Note: the PDK is modified. The flow below ran on ASAP7 with modified .lib files, in which the cells' delays, pin capacitances and power were randomly rescaled. The results are therefore not those of the original ASAP7. The other PDK files (.lef, .gds, wire RC) are unchanged.

<file path="src/rtl/cone_replay_pkg.sv">
// Shared types and default constants for the cone replay driver.
package cone_replay_pkg;

  localparam int          DEF_CNT_W = 16;
  localparam logic [22:0] DEF_TAPS  = 23'h420000;  // x^23 + x^18 + 1
  localparam logic [15:0] DEF_POLY  = 16'h1021;    // x^16 + x^12 + x^5 + 1

  typedef enum logic [2:0] {
    ST_IDLE,
    ST_LOAD,
    ST_APPLY,
    ST_CAPTURE,
    ST_DONE
  } state_t;

endpackage

</file>
<file path="src/rtl/cone_misr.sv">
// Single-bit-input MISR that compacts the captured cone outputs.
module cone_misr
  import cone_replay_pkg::*;
#(
  parameter int                MISR_W = 16,
  parameter logic [MISR_W-1:0] POLY   = DEF_POLY
) (
  input  logic              CK,
  input  logic              RST,
  input  logic              clear,
  input  logic              enable,
  input  logic              data,
  output logic [MISR_W-1:0] signature
);

  // Clear at run start, otherwise shift-and-reduce one captured bit per enable.
  always_ff @(posedge CK or posedge RST) begin
    if (RST) begin
      signature <= '0;
    end else if (clear) begin
      signature <= '0;
    end else if (enable) begin
      signature <= {signature[MISR_W-2:0], 1'b0}
                 ^ (signature[MISR_W-1] ? POLY : '0)
                 ^ {{(MISR_W-1){1'b0}}, data};
    end
  end

endmodule

</file>
<file path="src/rtl/cone_replay_driver.sv">
// Drives LFSR vectors into an extracted combinational cone, recirculates the
// captured output through a state flop and compacts it into a MISR signature.
module cone_replay_driver
  import cone_replay_pkg::*;
#(
  parameter int                N_IN   = 23,
  parameter int                FB_IDX = 1,
  parameter logic [N_IN-1:0]   TAPS   = DEF_TAPS,
  parameter int                MISR_W = 16,
  parameter logic [MISR_W-1:0] POLY   = DEF_POLY,
  parameter int                CNT_W  = DEF_CNT_W
) (
  input  logic              CK,
  input  logic              RST,
  input  logic              start,
  input  logic [CNT_W-1:0]  vec_count,
  input  logic [N_IN-1:0]   seed,
  output logic [N_IN-1:0]   cone_in,
  input  logic              cone_out,
  output logic              busy,
  output logic              done,
  output logic              state_q,
  output logic [MISR_W-1:0] signature
);

  localparam logic [CNT_W-1:0] CNT_ONE  = {{(CNT_W-1){1'b0}}, 1'b1};
  localparam logic [N_IN-1:0]  LFSR_ONE = {{(N_IN-1){1'b0}}, 1'b1};

  state_t            state, state_d;
  logic [N_IN-1:0]   lfsr;
  logic [CNT_W-1:0]  cnt;
  logic              load_en;
  logic              cap_en;

  // FSM state register.
  always_ff @(posedge CK or posedge RST) begin
    if (RST) state <= ST_IDLE;
    else     state <= state_d;
  end

  // Next-state and per-state control strobes.
  always_comb begin
    state_d = state;
    busy    = 1'b1;
    done    = 1'b0;
    load_en = 1'b0;
    cap_en  = 1'b0;
    case (state)
      ST_IDLE: begin
        busy = 1'b0;
        if (start) begin
          load_en = 1'b1;
          state_d = ST_LOAD;
        end
      end
      ST_LOAD:    state_d = (cnt == '0) ? ST_DONE : ST_APPLY;
      ST_APPLY:   state_d = ST_CAPTURE;
      ST_CAPTURE: begin
        cap_en  = 1'b1;
        state_d = (cnt == CNT_ONE) ? ST_DONE : ST_APPLY;
      end
      ST_DONE: begin
        done    = 1'b1;
        state_d = ST_IDLE;
      end
      default: state_d = ST_IDLE;
    endcase
  end

  // Vector generator, remaining-vector counter and recirculated state flop.
  // A zero seed would lock the LFSR at zero, so it is replaced by 1.
  always_ff @(posedge CK or posedge RST) begin
    if (RST) begin
      lfsr    <= '0;
      cnt     <= '0;
      state_q <= 1'b0;
    end else if (load_en) begin
      lfsr    <= (seed == '0) ? LFSR_ONE : seed;
      cnt     <= vec_count;
      state_q <= 1'b0;
    end else if (cap_en) begin
      lfsr    <= {lfsr[N_IN-2:0], ^(lfsr & TAPS)};
      cnt     <= cnt - CNT_ONE;
      state_q <= cone_out;
    end
  end

  // The cone sees the LFSR except on the input the extraction cut from its flop.
  always_comb begin
    cone_in         = lfsr;
    cone_in[FB_IDX] = state_q;
  end

  cone_misr #(
    .MISR_W (MISR_W),
    .POLY   (POLY)
  ) u_misr (
    .CK        (CK),
    .RST       (RST),
    .clear     (load_en),
    .enable    (cap_en),
    .data      (cone_out),
    .signature (signature)
  );

endmodule

</file>
<file path="config.mk">
export PLATFORM = asap7
export DESIGN_NAME = cone_replay_driver
export DESIGN_NICKNAME = d
export VERILOG_FILES = /design/src/rtl/cone_replay_pkg.sv /design/src/rtl/cone_misr.sv /design/src/rtl/cone_replay_driver.sv
export SDC_FILE = /design/constraint.sdc
export NUM_CORES = 1
export LEC_CHECK = 0
export BUFFER_PORTS_ARGS = -buffer_cell BUFx2_ASAP7_75t_R
export CAP_MARGIN = 20
export CELL_PAD_IN_SITES_DETAIL_PLACEMENT = 0
export CELL_PAD_IN_SITES_GLOBAL_PLACEMENT = 1
export CORE_ASPECT_RATIO = 1.25
export CORE_MARGIN = 0.5
export CORE_UTILIZATION = 44
export CORNER = WC
export CTS_CLUSTER_SIZE = 16
export DETAILED_ROUTE_END_ITERATION = 10
export PLACE_DENSITY = 0.84
export SYNTH_ARGS = -nofsm -noshare
export SYNTH_HDL_FRONTEND = slang
export SYNTH_HIERARCHICAL = 1
export SYNTH_MINIMUM_KEEP_SIZE = 0
export SYNTH_SLANG_ARGS = --single-unit
export WC_NLDM_LIB_FILES = /design/modified/asap7sc7p5t_AO_RVT_SS_nldm_211120.lib /design/modified/asap7sc7p5t_INVBUF_RVT_SS_nldm_220122.lib /design/modified/asap7sc7p5t_OA_RVT_SS_nldm_211120.lib /design/modified/asap7sc7p5t_SIMPLE_RVT_SS_nldm_211120.lib /design/modified/asap7sc7p5t_SEQ_RVT_SS_nldm_220123.lib
</file>
<file path="constraint.sdc">
# times in ps, capacitances in fF
create_clock -name CK -period 920 [get_ports CK]
set_input_delay 184 -clock CK [delete_from_list [all_inputs] [get_ports CK]]
set_output_delay 184 -clock CK [all_outputs]
set_load 10 [all_outputs]
</file>
<file path="asap7_excerpts/config.mk">
# Some lines of asap7/config.mk
# The design's config.mk overrides what is set with ?=.
export DONT_USE_CELLS          = *x1p*_ASAP7* *xp*_ASAP7*
export DONT_USE_CELLS          += SDF* ICG*
export IO_PLACER_H             ?= M4
export IO_PLACER_V             ?= M5
export MIN_ROUTING_LAYER       ?= M2
export MIN_CLK_ROUTING_LAYER   ?= M4
export MAX_ROUTING_LAYER       ?= M7
</file>
<file path="asap7_excerpts/tech.lef">
# Some lines of asap7/lef/asap7_tech_1x_201209.lef
LAYER M1
  TYPE ROUTING ;
  DIRECTION VERTICAL ;
  PITCH 0.036 ;
  WIDTH 0.018 ;
END M1
LAYER M2
  TYPE ROUTING ;
  DIRECTION HORIZONTAL ;
  WIDTH 0.018 ;
  PITCH 0.045 0.036 ;
END M2
LAYER M3
  TYPE ROUTING ;
  DIRECTION VERTICAL ;
  PITCH 0.036 ;
  WIDTH 0.018 ;
END M3
LAYER M4
  TYPE ROUTING ;
  DIRECTION HORIZONTAL ;
  PITCH 0.048 ;
  WIDTH 0.024 ;
END M4
LAYER M5
  TYPE ROUTING ;
  DIRECTION VERTICAL ;
  PITCH 0.048 ;
  WIDTH 0.024 ;
END M5
LAYER M6
  TYPE ROUTING ;
  DIRECTION HORIZONTAL ;
  PITCH 0.064 ;
  WIDTH 0.032 ;
END M6
LAYER M7
  TYPE ROUTING ;
  DIRECTION VERTICAL ;
  PITCH 0.064 ;
  WIDTH 0.032 ;
  TYPE ROUTING ;
  DIRECTION VERTICAL ;
END M7
# Some lines of asap7/lef/asap7sc7p5t_28_R_1x_220121a.lef
SITE asap7sc7p5t
  CLASS CORE ;
  SIZE 0.054 BY 0.270 ;
END asap7sc7p5t
</file>
<file path="asap7_excerpts/setRC.tcl">
# Some lines of asap7/setRC.tcl
# kohm/um and fF/um, for estimates until the routed wires are extracted.
set_layer_rc -layer M2 -resistance 4.62311E-02 -capacitance 1.84542E-01
set_layer_rc -layer M3 -resistance 3.63251E-02 -capacitance 1.53955E-01
set_layer_rc -layer M4 -resistance 2.03083E-02 -capacitance 1.89434E-01
set_layer_rc -layer M5 -resistance 1.93005E-02 -capacitance 1.71593E-01
set_layer_rc -layer M6 -resistance 1.18619E-02 -capacitance 1.76146E-01
set_layer_rc -layer M7 -resistance 1.25311E-02 -capacitance 1.47030E-01
set_wire_rc -signal -resistance 3.23151E-02 -capacitance 1.73323E-01
set_wire_rc -clock -resistance 5.13971E-02 -capacitance 1.44549E-01
</file>
<file path="asap7_excerpts/modified/cells.lib">
/* modified .lib: these are not the original PDK's values */
/* Excerpt of the modified library that the flow read. It holds, for a selection of cell families,
   the type with the most total area after synthesis of run 1. Some cells of the worst setup path
   after layout of run 1 are included. Some of that path's arcs have their delay table, with only
   the index points near the path's slews and loads. The other tables are samples, cut to their
   first index points. All files have the units and conditions of the first. Other cells, attributes
   and tables are omitted. */
/* /design/modified/asap7sc7p5t_AO_RVT_SS_nldm_211120.lib (modified) */
library (asap7sc7p5t_AO_RVT_SS_nldm_211120) {
  delay_model : table_lookup;
  capacitive_load_unit (1,ff);
  leakage_power_unit : "1pW";
  time_unit : "1ps";
  voltage_unit : "1V";
  nom_voltage : 0.63;
  lu_table_template (delay_template_7x7_x1) {
    variable_1 : input_net_transition;
    variable_2 : total_output_net_capacitance;
  }
  power_lut_template (power_template_7x7_x1) {
    variable_1 : input_transition_time;
    variable_2 : total_output_net_capacitance;
  }
  cell (AO32x1_ASAP7_75t_R) {
    area : 0.11664;
    leakage_power () {
      value : 1298.15;
    }
    pin (Y) {
      direction : output;
      function : "(A1 * A2 * A3) + (B1 * B2)";
      timing () {
        related_pin : "A1";
        timing_sense : positive_unate;
        timing_type : combinational;
        cell_rise (delay_template_7x7_x1) {
          index_1 ("5, 10");
          index_2 ("0.72, 1.44");
          values ( \
            "36.3152, 42.9154", \
            "37.8429, 44.4601" \
          );
        }
      }
      internal_power () {
        related_pin : "B2";
        when : "(!A1 * !A2 * !A3 * B1)";
        rise_power (power_template_7x7_x1) {
          index_1 ("5, 10, 20");
          index_2 ("0.72, 1.44, 2.88");
          values ( \
            "0.0880635, 0.0907808, 0.0934726", \
            "0.0865625, 0.0893929, 0.0921069", \
            "0.0845219, 0.0870475, 0.0897753" \
          );
        }
      }
    }
    pin (A1) {
      direction : input;
      capacitance : 0.579053;
      rise_capacitance : 0.575491;
      fall_capacitance : 0.579053;
    }
    pin (A2) {
      direction : input;
      capacitance : 0.474739;
      rise_capacitance : 0.474739;
      fall_capacitance : 0.471413;
    }
    pin (A3) {
      direction : input;
      capacitance : 0.534631;
      rise_capacitance : 0.534631;
      fall_capacitance : 0.529894;
    }
    pin (B1) {
      direction : input;
      capacitance : 0.515086;
      rise_capacitance : 0.515086;
      fall_capacitance : 0.514795;
    }
    pin (B2) {
      direction : input;
      capacitance : 0.462637;
      rise_capacitance : 0.462637;
      fall_capacitance : 0.457441;
    }
  }
}
/* /design/modified/asap7sc7p5t_INVBUF_RVT_SS_nldm_220122.lib (modified) */
library (asap7sc7p5t_INVBUF_RVT_SS_nldm_211120) {
  lu_table_template (delay_template_7x7_x1) {
    variable_1 : input_net_transition;
    variable_2 : total_output_net_capacitance;
  }
  power_lut_template (power_template_7x7_x1) {
    variable_1 : input_transition_time;
    variable_2 : total_output_net_capacitance;
  }
  cell (BUFx2_ASAP7_75t_R) {
    area : 0.0729;
    leakage_power () {
      value : 1112.68;
    }
    pin (Y) {
      direction : output;
      function : "A";
      timing () {
        related_pin : "A";
        timing_sense : positive_unate;
        timing_type : combinational;
        cell_rise (delay_template_7x7_x1) {
          index_1 ("20, 40");
          index_2 ("5.76, 11.52");
          values ( \
            "58.2919, 82.589", \
            "67.1767, 91.3648" \
          );
        }
      }
      internal_power () {
        related_pin : "A";
        rise_power (power_template_7x7_x1) {
          index_1 ("5, 10");
          index_2 ("1.44, 2.88");
          values ( \
            "0.172537, 0.180395", \
            "0.170152, 0.177747" \
          );
        }
      }
    }
    pin (A) {
      direction : input;
      capacitance : 0.53689;
      rise_capacitance : 0.53689;
      fall_capacitance : 0.536757;
    }
  }
  cell (BUFx3_ASAP7_75t_R) {
    area : 0.08748;
    pin (Y) {
      direction : output;
      function : "A";
      timing () {
        related_pin : "A";
        timing_sense : positive_unate;
        timing_type : combinational;
        cell_fall (delay_template_7x7_x1) {
          index_1 ("40, 80");
          index_2 ("23.04, 46.08");
          values ( \
            "97.3636, 145.911", \
            "112.312, 160.404" \
          );
        }
      }
    }
    pin (A) {
      direction : input;
      capacitance : 0.622969;
      rise_capacitance : 0.622915;
      fall_capacitance : 0.622969;
    }
  }
  cell (INVx1_ASAP7_75t_R) {
    area : 0.04374;
    leakage_power () {
      value : 318.221;
    }
    pin (Y) {
      direction : output;
      function : "!A";
      timing () {
        related_pin : "A";
        timing_sense : negative_unate;
        timing_type : combinational;
        cell_rise (delay_template_7x7_x1) {
          index_1 ("40, 80, 160");
          index_2 ("0.72, 1.44, 2.88");
          values ( \
            "28.2348, 37.5567, 51.6681", \
            "37.4219, 50.4021, 69.8936", \
            "49.0143, 67.0054, 94.2404" \
          );
        }
      }
    }
    pin (A) {
      direction : input;
      capacitance : 0.613492;
      rise_capacitance : 0.613492;
      fall_capacitance : 0.612799;
    }
  }
}
/* /design/modified/asap7sc7p5t_OA_RVT_SS_nldm_211120.lib (modified) */
library (asap7sc7p5t_OA_RVT_SS_nldm_211120) {
  lu_table_template (delay_template_7x7_x1) {
    variable_1 : input_net_transition;
    variable_2 : total_output_net_capacitance;
  }
  cell (OA211x2_ASAP7_75t_R) {
    area : 0.11664;
    leakage_power () {
      value : 1661.09;
    }
    pin (Y) {
      direction : output;
      function : "(A1 * B * C) + (A2 * B * C)";
      timing () {
        related_pin : "A1";
        timing_sense : positive_unate;
        timing_type : combinational;
        cell_rise (delay_template_7x7_x1) {
          index_1 ("5, 10, 20");
          index_2 ("1.44, 2.88, 5.76");
          values ( \
            "62.8043, 73.6349, 91.7646", \
            "65.1075, 75.9116, 94.0632", \
            "70.0233, 80.8589, 98.9788" \
          );
        }
      }
    }
    pin (A1) {
      direction : input;
      capacitance : 0.420842;
      rise_capacitance : 0.41855;
      fall_capacitance : 0.420842;
    }
    pin (A2) {
      direction : input;
      capacitance : 0.447705;
      rise_capacitance : 0.447705;
      fall_capacitance : 0.447286;
    }
    pin (B) {
      direction : input;
      capacitance : 0.339396;
      rise_capacitance : 0.339396;
      fall_capacitance : 0.33474;
    }
    pin (C) {
      direction : input;
      capacitance : 0.348895;
      rise_capacitance : 0.348895;
      fall_capacitance : 0.34249;
    }
  }
}
/* /design/modified/asap7sc7p5t_SIMPLE_RVT_SS_nldm_211120.lib (modified) */
library (asap7sc7p5t_SIMPLE_RVT_SS_nldm_211120) {
  lu_table_template (delay_template_7x7_x1) {
    variable_1 : input_net_transition;
    variable_2 : total_output_net_capacitance;
  }
  cell (AND2x2_ASAP7_75t_R) {
    area : 0.08748;
    leakage_power () {
      value : 1603.51;
    }
    pin (Y) {
      direction : output;
      function : "(A * B)";
    }
    pin (A) {
      direction : input;
      capacitance : 0.52357;
      rise_capacitance : 0.52357;
      fall_capacitance : 0.51147;
    }
    pin (B) {
      direction : input;
      capacitance : 0.573754;
      rise_capacitance : 0.573169;
      fall_capacitance : 0.573754;
    }
  }
  cell (AND3x1_ASAP7_75t_R) {
    area : 0.08748;
    pin (Y) {
      direction : output;
      function : "(A * B * C)";
      timing () {
        related_pin : "C";
        timing_sense : positive_unate;
        timing_type : combinational;
        cell_rise (delay_template_7x7_x1) {
          index_1 ("80, 160");
          index_2 ("0.72, 1.44");
          values ( \
            "54.9158, 61.9431", \
            "65.7362, 73.0923" \
          );
        }
      }
    }
    pin (A) {
      direction : input;
      capacitance : 0.641942;
      rise_capacitance : 0.640044;
      fall_capacitance : 0.641942;
    }
    pin (B) {
      direction : input;
      capacitance : 0.598026;
      rise_capacitance : 0.598026;
      fall_capacitance : 0.587321;
    }
    pin (C) {
      direction : input;
      capacitance : 0.597101;
      rise_capacitance : 0.597101;
      fall_capacitance : 0.584328;
    }
  }
  cell (NAND2x1_ASAP7_75t_R) {
    area : 0.08748;
    leakage_power () {
      value : 724.129;
    }
    pin (Y) {
      direction : output;
      function : "(!A) + (!B)";
      timing () {
        related_pin : "A";
        timing_sense : negative_unate;
        timing_type : combinational;
        cell_rise (delay_template_7x7_x1) {
          index_1 ("5, 10");
          index_2 ("0.72, 1.44");
          values ( \
            "21.7385, 28.6315", \
            "24.1263, 31.0785" \
          );
        }
      }
    }
    pin (A) {
      direction : input;
      capacitance : 1.09138;
      rise_capacitance : 1.09138;
      fall_capacitance : 1.05306;
    }
    pin (B) {
      direction : input;
      capacitance : 1.09084;
      rise_capacitance : 1.09074;
      fall_capacitance : 1.09084;
    }
  }
  cell (NOR2x1_ASAP7_75t_R) {
    area : 0.08748;
    leakage_power () {
      value : 1230.8;
    }
    pin (Y) {
      direction : output;
      function : "(!A * !B)";
      timing () {
        related_pin : "A";
        timing_sense : negative_unate;
        timing_type : combinational;
        cell_rise (delay_template_7x7_x1) {
          index_1 ("5, 10");
          index_2 ("0.72, 1.44, 2.88");
          values ( \
            "15.1997, 20.2683, 30.2949", \
            "16.9787, 22.0849, 32.1527" \
          );
        }
      }
    }
    pin (A) {
      direction : input;
      capacitance : 0.911999;
      rise_capacitance : 0.885699;
      fall_capacitance : 0.911999;
    }
    pin (B) {
      direction : input;
      capacitance : 0.926984;
      rise_capacitance : 0.926984;
      fall_capacitance : 0.925313;
    }
  }
  cell (OR4x1_ASAP7_75t_R) {
    area : 0.10206;
    leakage_power () {
      value : 878.008;
    }
    pin (Y) {
      direction : output;
      function : "(A) + (B) + (C) + (D)";
      timing () {
        related_pin : "A";
        timing_sense : positive_unate;
        timing_type : combinational;
        cell_rise (delay_template_7x7_x1) {
          index_1 ("5, 10, 20");
          index_2 ("0.72, 1.44");
          values ( \
            "35.9598, 45.0626", \
            "39.4554, 48.56", \
            "46.051, 55.1745" \
          );
        }
      }
    }
    pin (A) {
      direction : input;
      capacitance : 0.581687;
      rise_capacitance : 0.581687;
      fall_capacitance : 0.578729;
    }
    pin (B) {
      direction : input;
      capacitance : 0.535374;
      rise_capacitance : 0.528655;
      fall_capacitance : 0.535374;
    }
    pin (C) {
      direction : input;
      capacitance : 0.531146;
      rise_capacitance : 0.522844;
      fall_capacitance : 0.531146;
    }
    pin (D) {
      direction : input;
      capacitance : 0.551193;
      rise_capacitance : 0.541056;
      fall_capacitance : 0.551193;
    }
  }
  cell (TIEHIx1_ASAP7_75t_R) {
    area : 0.04374;
    leakage_power () {
      value : 0.84639;
    }
    pin (H) {
      direction : output;
      function : "1";
    }
  }
  cell (XNOR2x2_ASAP7_75t_R) {
    area : 0.16038;
    leakage_power () {
      value : 2886.36;
    }
    pin (Y) {
      direction : output;
      function : "(A * B) + (!A * !B)";
      timing () {
        related_pin : "A";
        timing_sense : positive_unate;
        timing_type : combinational;
        when : "B";
        cell_rise (delay_template_7x7_x1) {
          index_1 ("5, 10");
          index_2 ("1.44, 2.88");
          values ( \
            "51.5614, 61.0771", \
            "53.7013, 63.2203" \
          );
        }
      }
    }
    pin (A) {
      direction : input;
      capacitance : 0.893169;
      rise_capacitance : 0.892363;
      fall_capacitance : 0.893169;
    }
    pin (B) {
      direction : input;
      capacitance : 0.850203;
      rise_capacitance : 0.850203;
      fall_capacitance : 0.765912;
    }
  }
}
/* /design/modified/asap7sc7p5t_SEQ_RVT_SS_nldm_220123.lib (modified) */
library (asap7sc7p5t_SEQ_RVT_SS_nldm_220123) {
  lu_table_template (delay_template_7x7) {
    variable_1 : input_net_transition;
    variable_2 : total_output_net_capacitance;
  }
  power_lut_template (passive_power_template_7x1) {
    variable_1 : input_transition_time;
  }
  cell (DFFASRHQNx1_ASAP7_75t_R) {
    area : 0.37908;
    leakage_power () {
      value : 1922.11;
    }
    pin (QN) {
      direction : output;
      function : "IQN";
      timing () {
        related_pin : "CLK";
        timing_sense : non_unate;
        timing_type : rising_edge;
        cell_fall (delay_template_7x7) {
          index_1 ("20, 40, 80");
          index_2 ("1.44, 2.88, 5.76");
          values ( \
            "156.177, 179.47, 213.164", \
            "167.5, 190.809, 224.48", \
            "185.625, 208.936, 242.641" \
          );
        }
      }
    }
    pin (CLK) {
      direction : input;
      capacitance : 0.455681;
      rise_capacitance : 0.455681;
      fall_capacitance : 0.455066;
      internal_power () {
        when : "(!D * !RESETN * !SETN * !QN)";
        rise_power (passive_power_template_7x1) {
          index_1 ("5, 10, 20");
          values ( \
            "0.252599, 0.250728, 0.247765" \
          );
        }
      }
    }
    pin (D) {
      direction : input;
      capacitance : 0.554202;
      rise_capacitance : 0.554202;
      fall_capacitance : 0.547778;
    }
    pin (RESETN) {
      direction : input;
      capacitance : 0.739226;
      rise_capacitance : 0.739226;
      fall_capacitance : 0.736119;
    }
    pin (SETN) {
      direction : input;
      capacitance : 1.07773;
      rise_capacitance : 1.07773;
      fall_capacitance : 1.0772;
    }
    ff (IQN,IQNN) {
      clear : "!SETN";
      clocked_on : "CLK";
      next_state : "!D";
      preset : "!RESETN";
    }
  }
}
</file>
# results with the modified .lib
Cells and area after synthesis of run 1, for the excerpt's cell types
- instances and area (cell type ; number ; area (um2)):
    DFFASRHQNx1 ; 59 ; 22.366
    BUFx2 ; 43 ; 3.135
    AO32x1 ; 25 ; 2.916
    INVx1 ; 58 ; 2.537
    OA211x2 ; 21 ; 2.449
    NAND2x1 ; 19 ; 1.662
    BUFx3 ; 17 ; 1.487
    XNOR2x2 ; 8 ; 1.283
    AND2x2 ; 12 ; 1.050
    OR4x1 ; 10 ; 1.021
    AND3x1 ; 6 ; 0.525
    NOR2x1 ; 3 ; 0.262
    TIEHIx1 ; 2 ; 0.087
    other types (19) ; 83 ; 9.215
    total ; 366 ; 49.995

Worst setup path after layout of run 1, arc by arc
Extracted parasitics: loads include the wires, and delays are computed at the effective capacitance, not at the whole load.
- path type: reg-to-output
- clock arrival at the launching flip-flop: 122.6 ps
- arcs (cell type ; timing arc ; transitions ; wire delay to the input (ps) ; slew at the input (ps) ; fanout ; load (fF) ; arc delay (ps) ; arrival at the output (ps)):
    DFFASRHQNx1 ; CLK to QN ; rise to fall ; 0.0 ; 41.4 ; 2 ; 1.73 ; 172.7 ; 295.3
    BUFx3 ; A to Y ; fall to fall ; 0.1 ; 79.0 ; 35 ; 26.60 ; 116.5 ; 411.9
    INVx1 ; A to Y ; fall to rise ; 3.0 ; 134.0 ; 2 ; 1.97 ; 70.6 ; 485.5
    AND3x1 ; C to Y ; rise to rise ; 0.1 ; 89.2 ; 1 ; 1.04 ; 59.3 ; 545.0
    BUFx2 ; A to Y ; rise to rise ; 0.2 ; 31.9 ; 1 ; 10.13 ; 81.5 ; 626.7
- arrival: 627.4 ps
- required time: 736.0 ps
- slack: 108.6 ps

# results with the modified .lib
==> run metrics, run 1 <==
status completed; synthesized cell area 50.0 sq um; top-area cell type share of the netlist area 0.447; worst reg2reg startpoint state[1]$_DFFE_PP0P_; Synth area leader DFFASRHQNx1; Cell variety after synth 32; unrepaired setup endpoints after global routing no; grt ovf 0; fin crit share 0.882; DRT iter0 DRCs 124; crit path max fanout 35; Die H 12.9 microns; simple-gate portion of the synthesized area 0.150; crit path time final 811 ps; fraction of layout cells with a size suffix above 1 0.361; Final TNS setup 0 ps; GP Congestion 0.528; Reg area 22.4 sq um; Final ANT Viol Nets 0; Antenna Cells 0; Crit Path Category reg -> out; worst slew pin tran 263 ps; Final Setup Violations 0; vias in the first global route 3583; I/O pins 85; Root Buffer Master BUFx4; fillers 601; Post-Route WL 988 microns; dpl hpwl 713 microns; hold violation count in the final report 0; Reg2Reg Depth 6; Post-CTS Setup Inserts 0; Multi-input gate area 19.6 sq um; CTS Buf Count 9; Cell Rows 43; Die W 10.5 microns; slowest stage delay, CP 173 ps; largest net degree at the start of global routing 36; initial core utilization 0.456; Nets 504; post-synthesis sequential area ratio 0.447; Fmax 1230 MHz; clock sink count 59; most frequent cell after synthesis DFFASRHQNx1; Hold WC Path Type in -> async; Synth Area per Inst 0.137 sq um; fin area 58.3 sq um; post_cts resized 0; average wire per standard cell 1.79 microns; Final Max Slew Viols 0; commonest cells in the netlist 59 x DFFASRHQNx1, 58 x INVx1, 43 x BUFx2; largest family of logic cells by synthesized area compound AO/OA/AOI/OAI gates; port bufs 84; worst path cell trace BUFx3 > INVx1 > AND3x1 > BUFx2; Area contributors post-synth DFFASRHQNx1 45%, BUFx2 6.3%, AO32x1 5.8%, AO21x1 5.6%, INVx1 5.1%; drt via density 6.64; CTS Hold Bufs 0; WP data arrival 627 ps; maximum root-to-sink buffer count 2; Worst R2R End u_misr/signature[5]$_DFFE_PP0P_; WP data required 736 ps; R2R setup slack 163 ps; clock latency on the worst-skew pair 123 ps; global-route wire length before repair 1640 microns; Core ar. 110 sq um; iteration count of the initial detailed-routing pass 4; CP Depth 4; Reg clk slew, reported paths 42 ps; synthesis-stage register bit count 59; GRT Total Usage 0.0937; startpoint types register; compound-gate portion of the synthesized area 0.207; Worst slew margin 0.178; DRC violations left 0; Main synth FF type DFFASRHQNx1; vias after detailed routing 3665; CP Capture Point done; Area after DPL 56.4 sq um; worst path bufs/invs 3; Synth-to-Final Area Change 16.7%; max-cap viol count 0; Crit-path slowest cell DFFASRHQNx1; TritonCTS clock tree done; H-tree levels 3; adder-cell share of the synthesized area 0; clk_skew 8.36 ps; peak supply drop 2840 uV; XOR/XNOR Fraction of Synth Area 0.0353; Die ar. 136 sq um; largest delay contributor family on the critical path buffers and inverters; crit end category primary output; Mapped Cells 366; total power 390 uW; PwrDens 6680 nW/um^2; Syn. warnings 33; Pleak 0.342 uW; critical path startpoint state[2]$_DFFE_PP0P_; Async S/R FF share, synth 1.00
-- flip-flops by register name, indices dropped and copies added (netlist names) --
register,cells
cnt,16
state_q,1
state,3
u_misr/signature,16
lfsr,23
-- cell usage in the layout, fill, tap and decap left out, types with 9 or more instances in the layout --
| master | count |
|---|---|
| BUFx2 | 90 |
| AND4x1 | 10 |
| TIEHIx1 | 59 |
| OA211x2 | 21 |
| AO21x1 | 32 |
| DFFASRHQNx1 | 59 |
| OR4x1 | 10 |
| BUFx4 | 9 |
| INVx1 | 57 |
| AND2x2 | 12 |
| NAND2x1 | 19 |
| AO32x1 | 25 |
-- worst reg2reg max path, stage delays in order, from the launching register on --
cell and delay (ps):
DFFASRHQNx1 214, AND3x2 78, NAND2x2 40, INVx3 75
INVx1 142, OA21x2 104, OA21x2 61
-- metal layers --
layer  vias up  track usage  wire length [microns]
M1        1351            -                      -
M2        1997        0.213                    361
M3         259        0.186                    497
M4          58       0.0269                     90
M5           0       0.0331                     40
M6           0            0                      0
M7           -            0                      0
-- metrics by stage --
step | worst slack [ps] | utilization | std cells | hold WS, ps
floorplan | 136 | - | 423 | 157
global placement | 186 | 0.514 | 536 | 162
detailed placement | 168 | 0.514 | 536 | 167
CTS | 108 | 0.532 | 552 | 68.5
global route | 86.8 | 0.532 | 552 | 65.9
finish | 109 | 0.532 | 552 | 67.7
-- worst min path at each step --
stage | start | endpoint | slack (ps) | cells past startpoint
6_report | RST | lfsr[7]$_DFFE_PP0P_ | 68 | 2
5_1_grt | RST | lfsr[13]$_DFFE_PP0P_ | 66 | 2
4_1_cts | RST | lfsr[10]$_DFFE_PP0P_ | 69 | 2
3_5_place_dp | lfsr[1]$_DFFE_PP0P_ | lfsr[1]$_DFFE_PP0P_ | 167 | 2
3_3_place_gp | lfsr[1]$_DFFE_PP0P_ | lfsr[1]$_DFFE_PP0P_ | 162 | 2
2_1_floorplan | lfsr[1]$_DFFE_PP0P_ | lfsr[1]$_DFFE_PP0P_ | 157 | 2
-- cell families (layout without fill, tap and decap cells) --
family                    count (synthesis)  count (layout)
buffers and inverters                   123             166
other                                     2              59
and+or+nand+nor                          78              78
AOI/OAI and AO/OA                        93              93
xor gates and xnor gates                 11              11
DFF                                      59              59
-- final cells by class --
cell class,instances,share of cell area
Sequential cell,59,0.383
Multi-Input combinational cell,182,0.336
Timing Repair Buffer,91,0.114
Inverter,59,0.0452
Tie cell,59,0.0442
Tap cell,86,0.0430
Clock buffer,14,0.0312
Clock inverter,2,0.00300
-- report_power, final --
part	switching [uW]	internal (uW)
Combinational	122	78.1
Clock	22.9	36.9
Sequential	20.3	109
Total	165	224
Power figures use the tool's default switching activity.
==> inputs of run 2 (changes only) <==
- CORE_MARGIN: 0.5 -> 1
- CORE_UTILIZATION: 44 -> 45
- PLACE_DENSITY: 0.84 -> 0.86
- clock period: 920 -> 950 ps (I/O delays scaled with it)
# results with the modified .lib
==> run 2 against run 1 <==
  * Worst hold slack gained 12 ps
  * Combinational power is 3% lower
  * Setup slack improved by 13 ps
  * Clock skew down 0.50 ps
  * Critical path depth is 1 higher
  * Core utilization is 0.27 points higher
==> run metrics, run 2 (synthesized netlist as in run 1, its figures left out) <==
Root Buffer Master BUFx4; maximum root-to-sink buffer count 2 (unchanged); Top reg by flops lfsr; worst path bufs/invs 2 (-1); most common cell after layout, fill and taps aside BUFx2; fillers 594 (-1.2%); crit path time final 828 ps; DRT iter0 DRCs 109 (-12%); startpoint types register; vias after detailed routing 3733 (+1.9%); Worst slew margin 0.178 (+0.000451); clock sink count 59 (unchanged); fin crit share 0.872; dpl hpwl 732 microns (+2.7%); Largest regs lfsr (23), cnt (16), u_misr/signature (16); post-route insts no fill 551 (-0.18%); Pleak 0.342 uW (-0.15%); max-cap viol count 0 (unchanged); Psw 160 uW (-3.0%); CTS Hold Bufs 0 (unchanged); min setup slack post-route 122 ps (+13.3 ps); iteration count of the initial detailed-routing pass 4 (unchanged); fin util 0.534 (+0.00266); M3 wire length 522 microns (+5.0%); port bufs 84 (unchanged); Fmax 1210 MHz; Die H 13.8 microns (+6.7%); WL M2 377 microns (+4.4%); Reg2Reg Depth 5 (-1); WP data required 1062 ps (+326 ps); Die ar. 158 sq um (+16%); CP Depth 5 (+1); crit end category register; Final ANT Viol Nets 0 (unchanged); clock latency on the worst-skew pair 122 ps (about the same); PwrDens 6500 nW/um^2 (-2.6%); drt via density 6.77 (+2.0%); dpl ws 131 ps (-37.1 ps); Final TNS setup 0 ps (unchanged); GP Congestion 0.540 (+2.4%); Flop pwr share 0.331 (-0.002); hold violation count in the final report 0 (unchanged); grt ovf 0 (unchanged); Cell Rows 43 (unchanged); I/O pins 85 (unchanged); Antenna Cells 0 (unchanged); GRT Total Usage 0.0816 (-0.0121); CTS Buf Count 9 (unchanged); clk_skew 7.86 ps (-0.500 ps); critical path startpoint state[1]$_DFFE_PP0P_; average wire per standard cell 1.89 microns (+5.7%); Post-Route WL 1040 microns (+5.5%); H-tree levels 3 (unchanged); Clock Power Share 0.157 (+0.004); TritonCTS clock tree done; M4 wire length 94 microns (+4.4%); Die W 11.4 microns (+8.5%); WP data arrival 940 ps (+313 ps); global-route wire length before repair 1670 microns (+1.8%); internal power 219 uW (-2.5%); max reg flops 23 (unchanged); worst path cell trace AND3x2 > NAND2x2 > INVx3 > INVx1 > OA211x2; vias in the first global route 3497 (-2.4%); post_cts resized 0 (unchanged); worst slew pin tran 263 ps (-0.144 ps); leading cell types in the layout, fill and taps excluded 89 x BUFx2, 59 x DFFASRHQNx1, 59 x TIEHIx1; largest net degree at the start of global routing 44 (+22%); fraction of layout cells with a size suffix above 1 0.359 (-0.00138); worst reg2reg startpoint state[1]$_DFFE_PP0P_; Reg clk slew, reported paths 42 ps (about the same); slowest stage delay, CP 207 ps (+35 ps); DRC violations left 0 (unchanged); Core ar. 109 sq um (-0.57%); dpl cells 535 (-0.19%); Final Max Slew Viols 0 (unchanged); peak supply drop 2590 uV (-8.8%); Crit Path Category reg -> reg; Post-CTS Setup Inserts 0 (unchanged); Sw Ratio 0.422 (-0.00128); unrepaired setup endpoints after global routing no; Nets 503 (-0.20%); Hold WC Path Type in -> async; Synth-to-Final Area Change 16.6% (about the same); crit path max fanout 43 (+23%); Crit-path slowest cell DFFASRHQNx1; Final Setup Violations 0 (unchanged); initial core utilization 0.458 (+0.00262); largest delay contributor family on the critical path buffers and inverters; status completed; Comb power frac 0.512 (-0.002)
[run 2: path summary, 6_finish.rpt]
kind                                              endpoint  slack (ps)
setup / recovery           u_misr/signature[3]$_DFFE_PP0P_         122
setup reg to reg           u_misr/signature[3]$_DFFE_PP0P_         122
hold / removal                          cnt[1]$_DFFE_PP0P_          80
max in group asynchronous             lfsr[10]$_DFFE_PP0P_         650
min in group CK                         cnt[1]$_DFFE_PP0P_          96
hold reg to reg                        lfsr[1]$_DFFE_PP0P_         163
[run 2: per-layer routing]
metal,share of wire,vias up,global-route usage
M4,0.090,62,0.0285
M3,0.50,250,0.160
M2,0.36,2072,0.178
M1,-,1349,-
M6,0,0,0
M5,0.047,0,0.0358
M7,0,-,0
[run 2: cell type report]
cell class	instances	area, sq um	share of cell area
sequential	59	22.4	0.384
multi-input combinational	182	19.6	0.336
timing repair buffer	90	6.58	0.113
inverter	59	2.64	0.0453
tie	59	2.58	0.0443
tap	86	2.51	0.0430
clock buffer	14	1.88	0.0323
clock inverter	2	0.146	0.00250
[run 2: power groups by stage]
stage | Clock (uW) | Combinational, uW | Sequential (uW)
2_1_floorplan | 0 | 186 | 123
3_3_place_gp | 0 | 193 | 127
3_5_place_dp | 0 | 194 | 128
4_1_cts | 59.5 | 195 | 126
5_1_grt | 61.8 | 201 | 127
6_report | 59.4 | 194 | 126
[run 2: through the flow]
stage | hold WS, ps | power (uW) | area, sq um
after floorplan | 157 | 309 | 52.5
after detailed placement | 162 | 322 | 56.3
after global placement | 162 | 320 | 56.3
after global routing | 75.5 | 390 | 58.3
after CTS | 78.1 | 380 | 58.3
final | 79.6 | 379 | 58.3
==> inputs of run 3 (changes only) <==
- CORE_UTILIZATION: 45 -> 40
- PLACE_DENSITY: 0.86 -> 0.78
# results with the modified .lib
==> run 3 against run 2 <==
  * Die area grew 10%
  * Final area is essentially flat
  * Clock skew is 0.61 ps higher
  * Sequential power about the same
  * Worst hold slack improved by 1.1 ps
  * Non-clock buffer count increased by 1
  * Sequential share of layout area hardly changed
  * Setup slack improved by 21 ps
==> run metrics, run 3 (synthesized netlist as in run 1, its figures left out) <==
global-route wire length before repair 1690 microns (+1.6%); status completed; Final TNS setup 0 ps (unchanged); dpl cells 540 (+0.93%); dpl hpwl 764 microns (+4.5%); Crit Path Category reg -> out; crit path max fanout 35 (-19%); crit end category primary output; Synth-to-Final Area Change 16.5% (about the same); Die H 14.5 microns (+5.2%); I/O pins 85 (unchanged); post_cts resized 0 (unchanged); iteration count of the initial detailed-routing pass 4 (unchanged); vias after detailed routing 3727 (-0.16%); Sw Ratio 0.429 (+0.00663); startpoint types register; CTS Hold Bufs 0 (unchanged); H-tree levels 3 (unchanged); max-cap viol count 0 (unchanged); clk_skew 8.47 ps (+0.609 ps); most common cell after layout, fill and taps aside BUFx2; Worst R2R End u_misr/signature[6]$_DFFE_PP0P_; port bufs 84 (unchanged); Die ar. 174 sq um (+10%); Core ar. 121 sq um (+11%); M3 wire length 518 microns (-0.77%); Top reg by flops lfsr; Hold WC Path Type in -> async; Comb power frac 0.522 (+0.010); clock latency on the worst-skew pair 122 ps (about the same); post-route insts no fill 556 (+0.91%); vias in the first global route 3471 (-0.74%); initial core utilization 0.414 (-0.0442); max reg flops 23 (unchanged); Die W 12.0 microns (+5.0%); fin crit share 0.850 (-0.0221); internal power 212 uW (-2.9%); GRT Total Usage 0.0744 (-0.00723); Fmax 1240 MHz (+2.6%); average wire per standard cell 1.89 microns (-0.23%); TritonCTS clock tree done; fraction of layout cells with a size suffix above 1 0.361 (+0.00138); M4 wire length 99 microns (+5.3%); Root Buffer Master BUFx4; Nets 504 (+0.20%); WP data arrival 617 ps (-323 ps); worst reg2reg startpoint state[1]$_DFFE_PP0P_; CTS Buf Count 9 (unchanged); maximum root-to-sink buffer count 2 (unchanged); hold violation count in the final report 0 (unchanged); Final ANT Viol Nets 0 (unchanged); R2R setup slack 179 ps (+57 ps); PwrDens 6390 nW/um^2 (-1.7%); GP Congestion 0.551 (+2.1%); DRC violations left 0 (unchanged); crit path time final 807 ps (-21.0 ps); leading cell types in the layout, fill and taps excluded 91 x BUFx2, 59 x DFFASRHQNx1, 59 x TIEHIx1; Clock Power Share 0.142 (-0.015); Flop pwr share 0.337 (+0.006); min setup slack post-route 143 ps (+21.0 ps); Post-CTS Setup Inserts 0 (unchanged); Final Setup Violations 0 (unchanged); WP data required 760 ps (-302 ps); Largest regs lfsr (23), cnt (16), u_misr/signature (16); grt ovf 0 (unchanged); Reg2Reg Depth 5 (unchanged); Cell Rows 45 (+4.7%); WL M2 380 microns (+0.80%); largest net degree at the start of global routing 36 (-18%); fin util 0.483 (-0.0519); Final Max Slew Viols 0 (unchanged); peak supply drop 2170 uV (-16%); DRT iter0 DRCs 116 (+6.4%); Post-Route WL 1050 microns (+0.67%); worst slew pin tran 269 ps (+6.53 ps); Reg clk slew, reported paths 43 ps (about the same); Psw 160 uW (-0.27%); unrepaired setup endpoints after global routing no; dpl ws 189 ps (+57.9 ps); Worst slew margin 0.158 (-0.0204); clock sink count 59 (unchanged); drt via density 6.70 (-1.1%); Antenna Cells 0 (unchanged); Pleak 0.340 uW (-0.62%)
## run 3: cell count changes in the layout (fill, tap and decap cells not counted)
cell    previous run  this run
BUFx10             3         2
BUFx2             89        91
BUFx8              2         1
INVx3              4         5
## run 3: critical path, stage by stage (launching register included)
cell and delay [ps]:
DFFASRHQNx1 168, BUFx3 114, INVx1 72, AND3x1 60, BUFx2 82
## run 3: area by class of cell
cell class	count	area (sq um)
fillers	680	62.5
well taps	90	2.62
inverters	59	2.64
multi-input cells	182	19.6
flip-flops and latches	59	22.4
repair buffers	91	6.65
clock inverters	3	0.219
tie cells	59	2.58
clock buffers	13	1.57
## run 3: worst max path at each step
stage,endpoint,startpoint,slack (ps)
finish,done,state[2]$_DFFE_PP0P_,143
global route,done,state[2]$_DFFE_PP0P_,114
CTS,done,state[2]$_DFFE_PP0P_,137
detailed placement,u_misr/signature[6]$_DFFE_PP0P_,state[1]$_DFFE_PP0P_,189
global placement,u_misr/signature[5]$_DFFE_PP0P_,state[1]$_DFFE_PP0P_,201
floorplan,u_misr/signature[12]$_DFFE_PP0P_,state[1]$_DFFE_PP0P_,166
## run 3: layer usage
| layer | global-route usage | vias to the layer above | share of wire |
|---|---|---|---|
| M1 | - | 1351 | - |
| M2 | 0.158 | 2029 | 0.36 |
| M3 | 0.150 | 284 | 0.49 |
| M4 | 0.0275 | 63 | 0.094 |
| M5 | 0.0281 | 0 | 0.048 |
| M6 | 0 | 0 | 0 |
| M7 | 0 | - | 0 |
## run 3: metrics by stage
| step | hold slack, ps | power, uW | instance area [sq um] |
|---|---|---|---|
| 6_report | 80.8 | 372 | 58.3 |
| 5_1_grt | 77.3 | 384 | 58.3 |
| 3_3_place_gp | 162 | 321 | 56.5 |
| 4_1_cts | 78.0 | 374 | 58.3 |
| 2_1_floorplan | 157 | 309 | 52.5 |
| 3_5_place_dp | 164 | 322 | 56.5 |
## run 3: power groups by stage
stage               clock (uW)  sequential [uW]  combinational [uW]
CTS                       53.3              125                 195
finish                    52.8              125                 194
global route              55.3              127                 201
detailed placement           0              127                 194
floorplan                    0              123                 186
global placement             0              127                 193
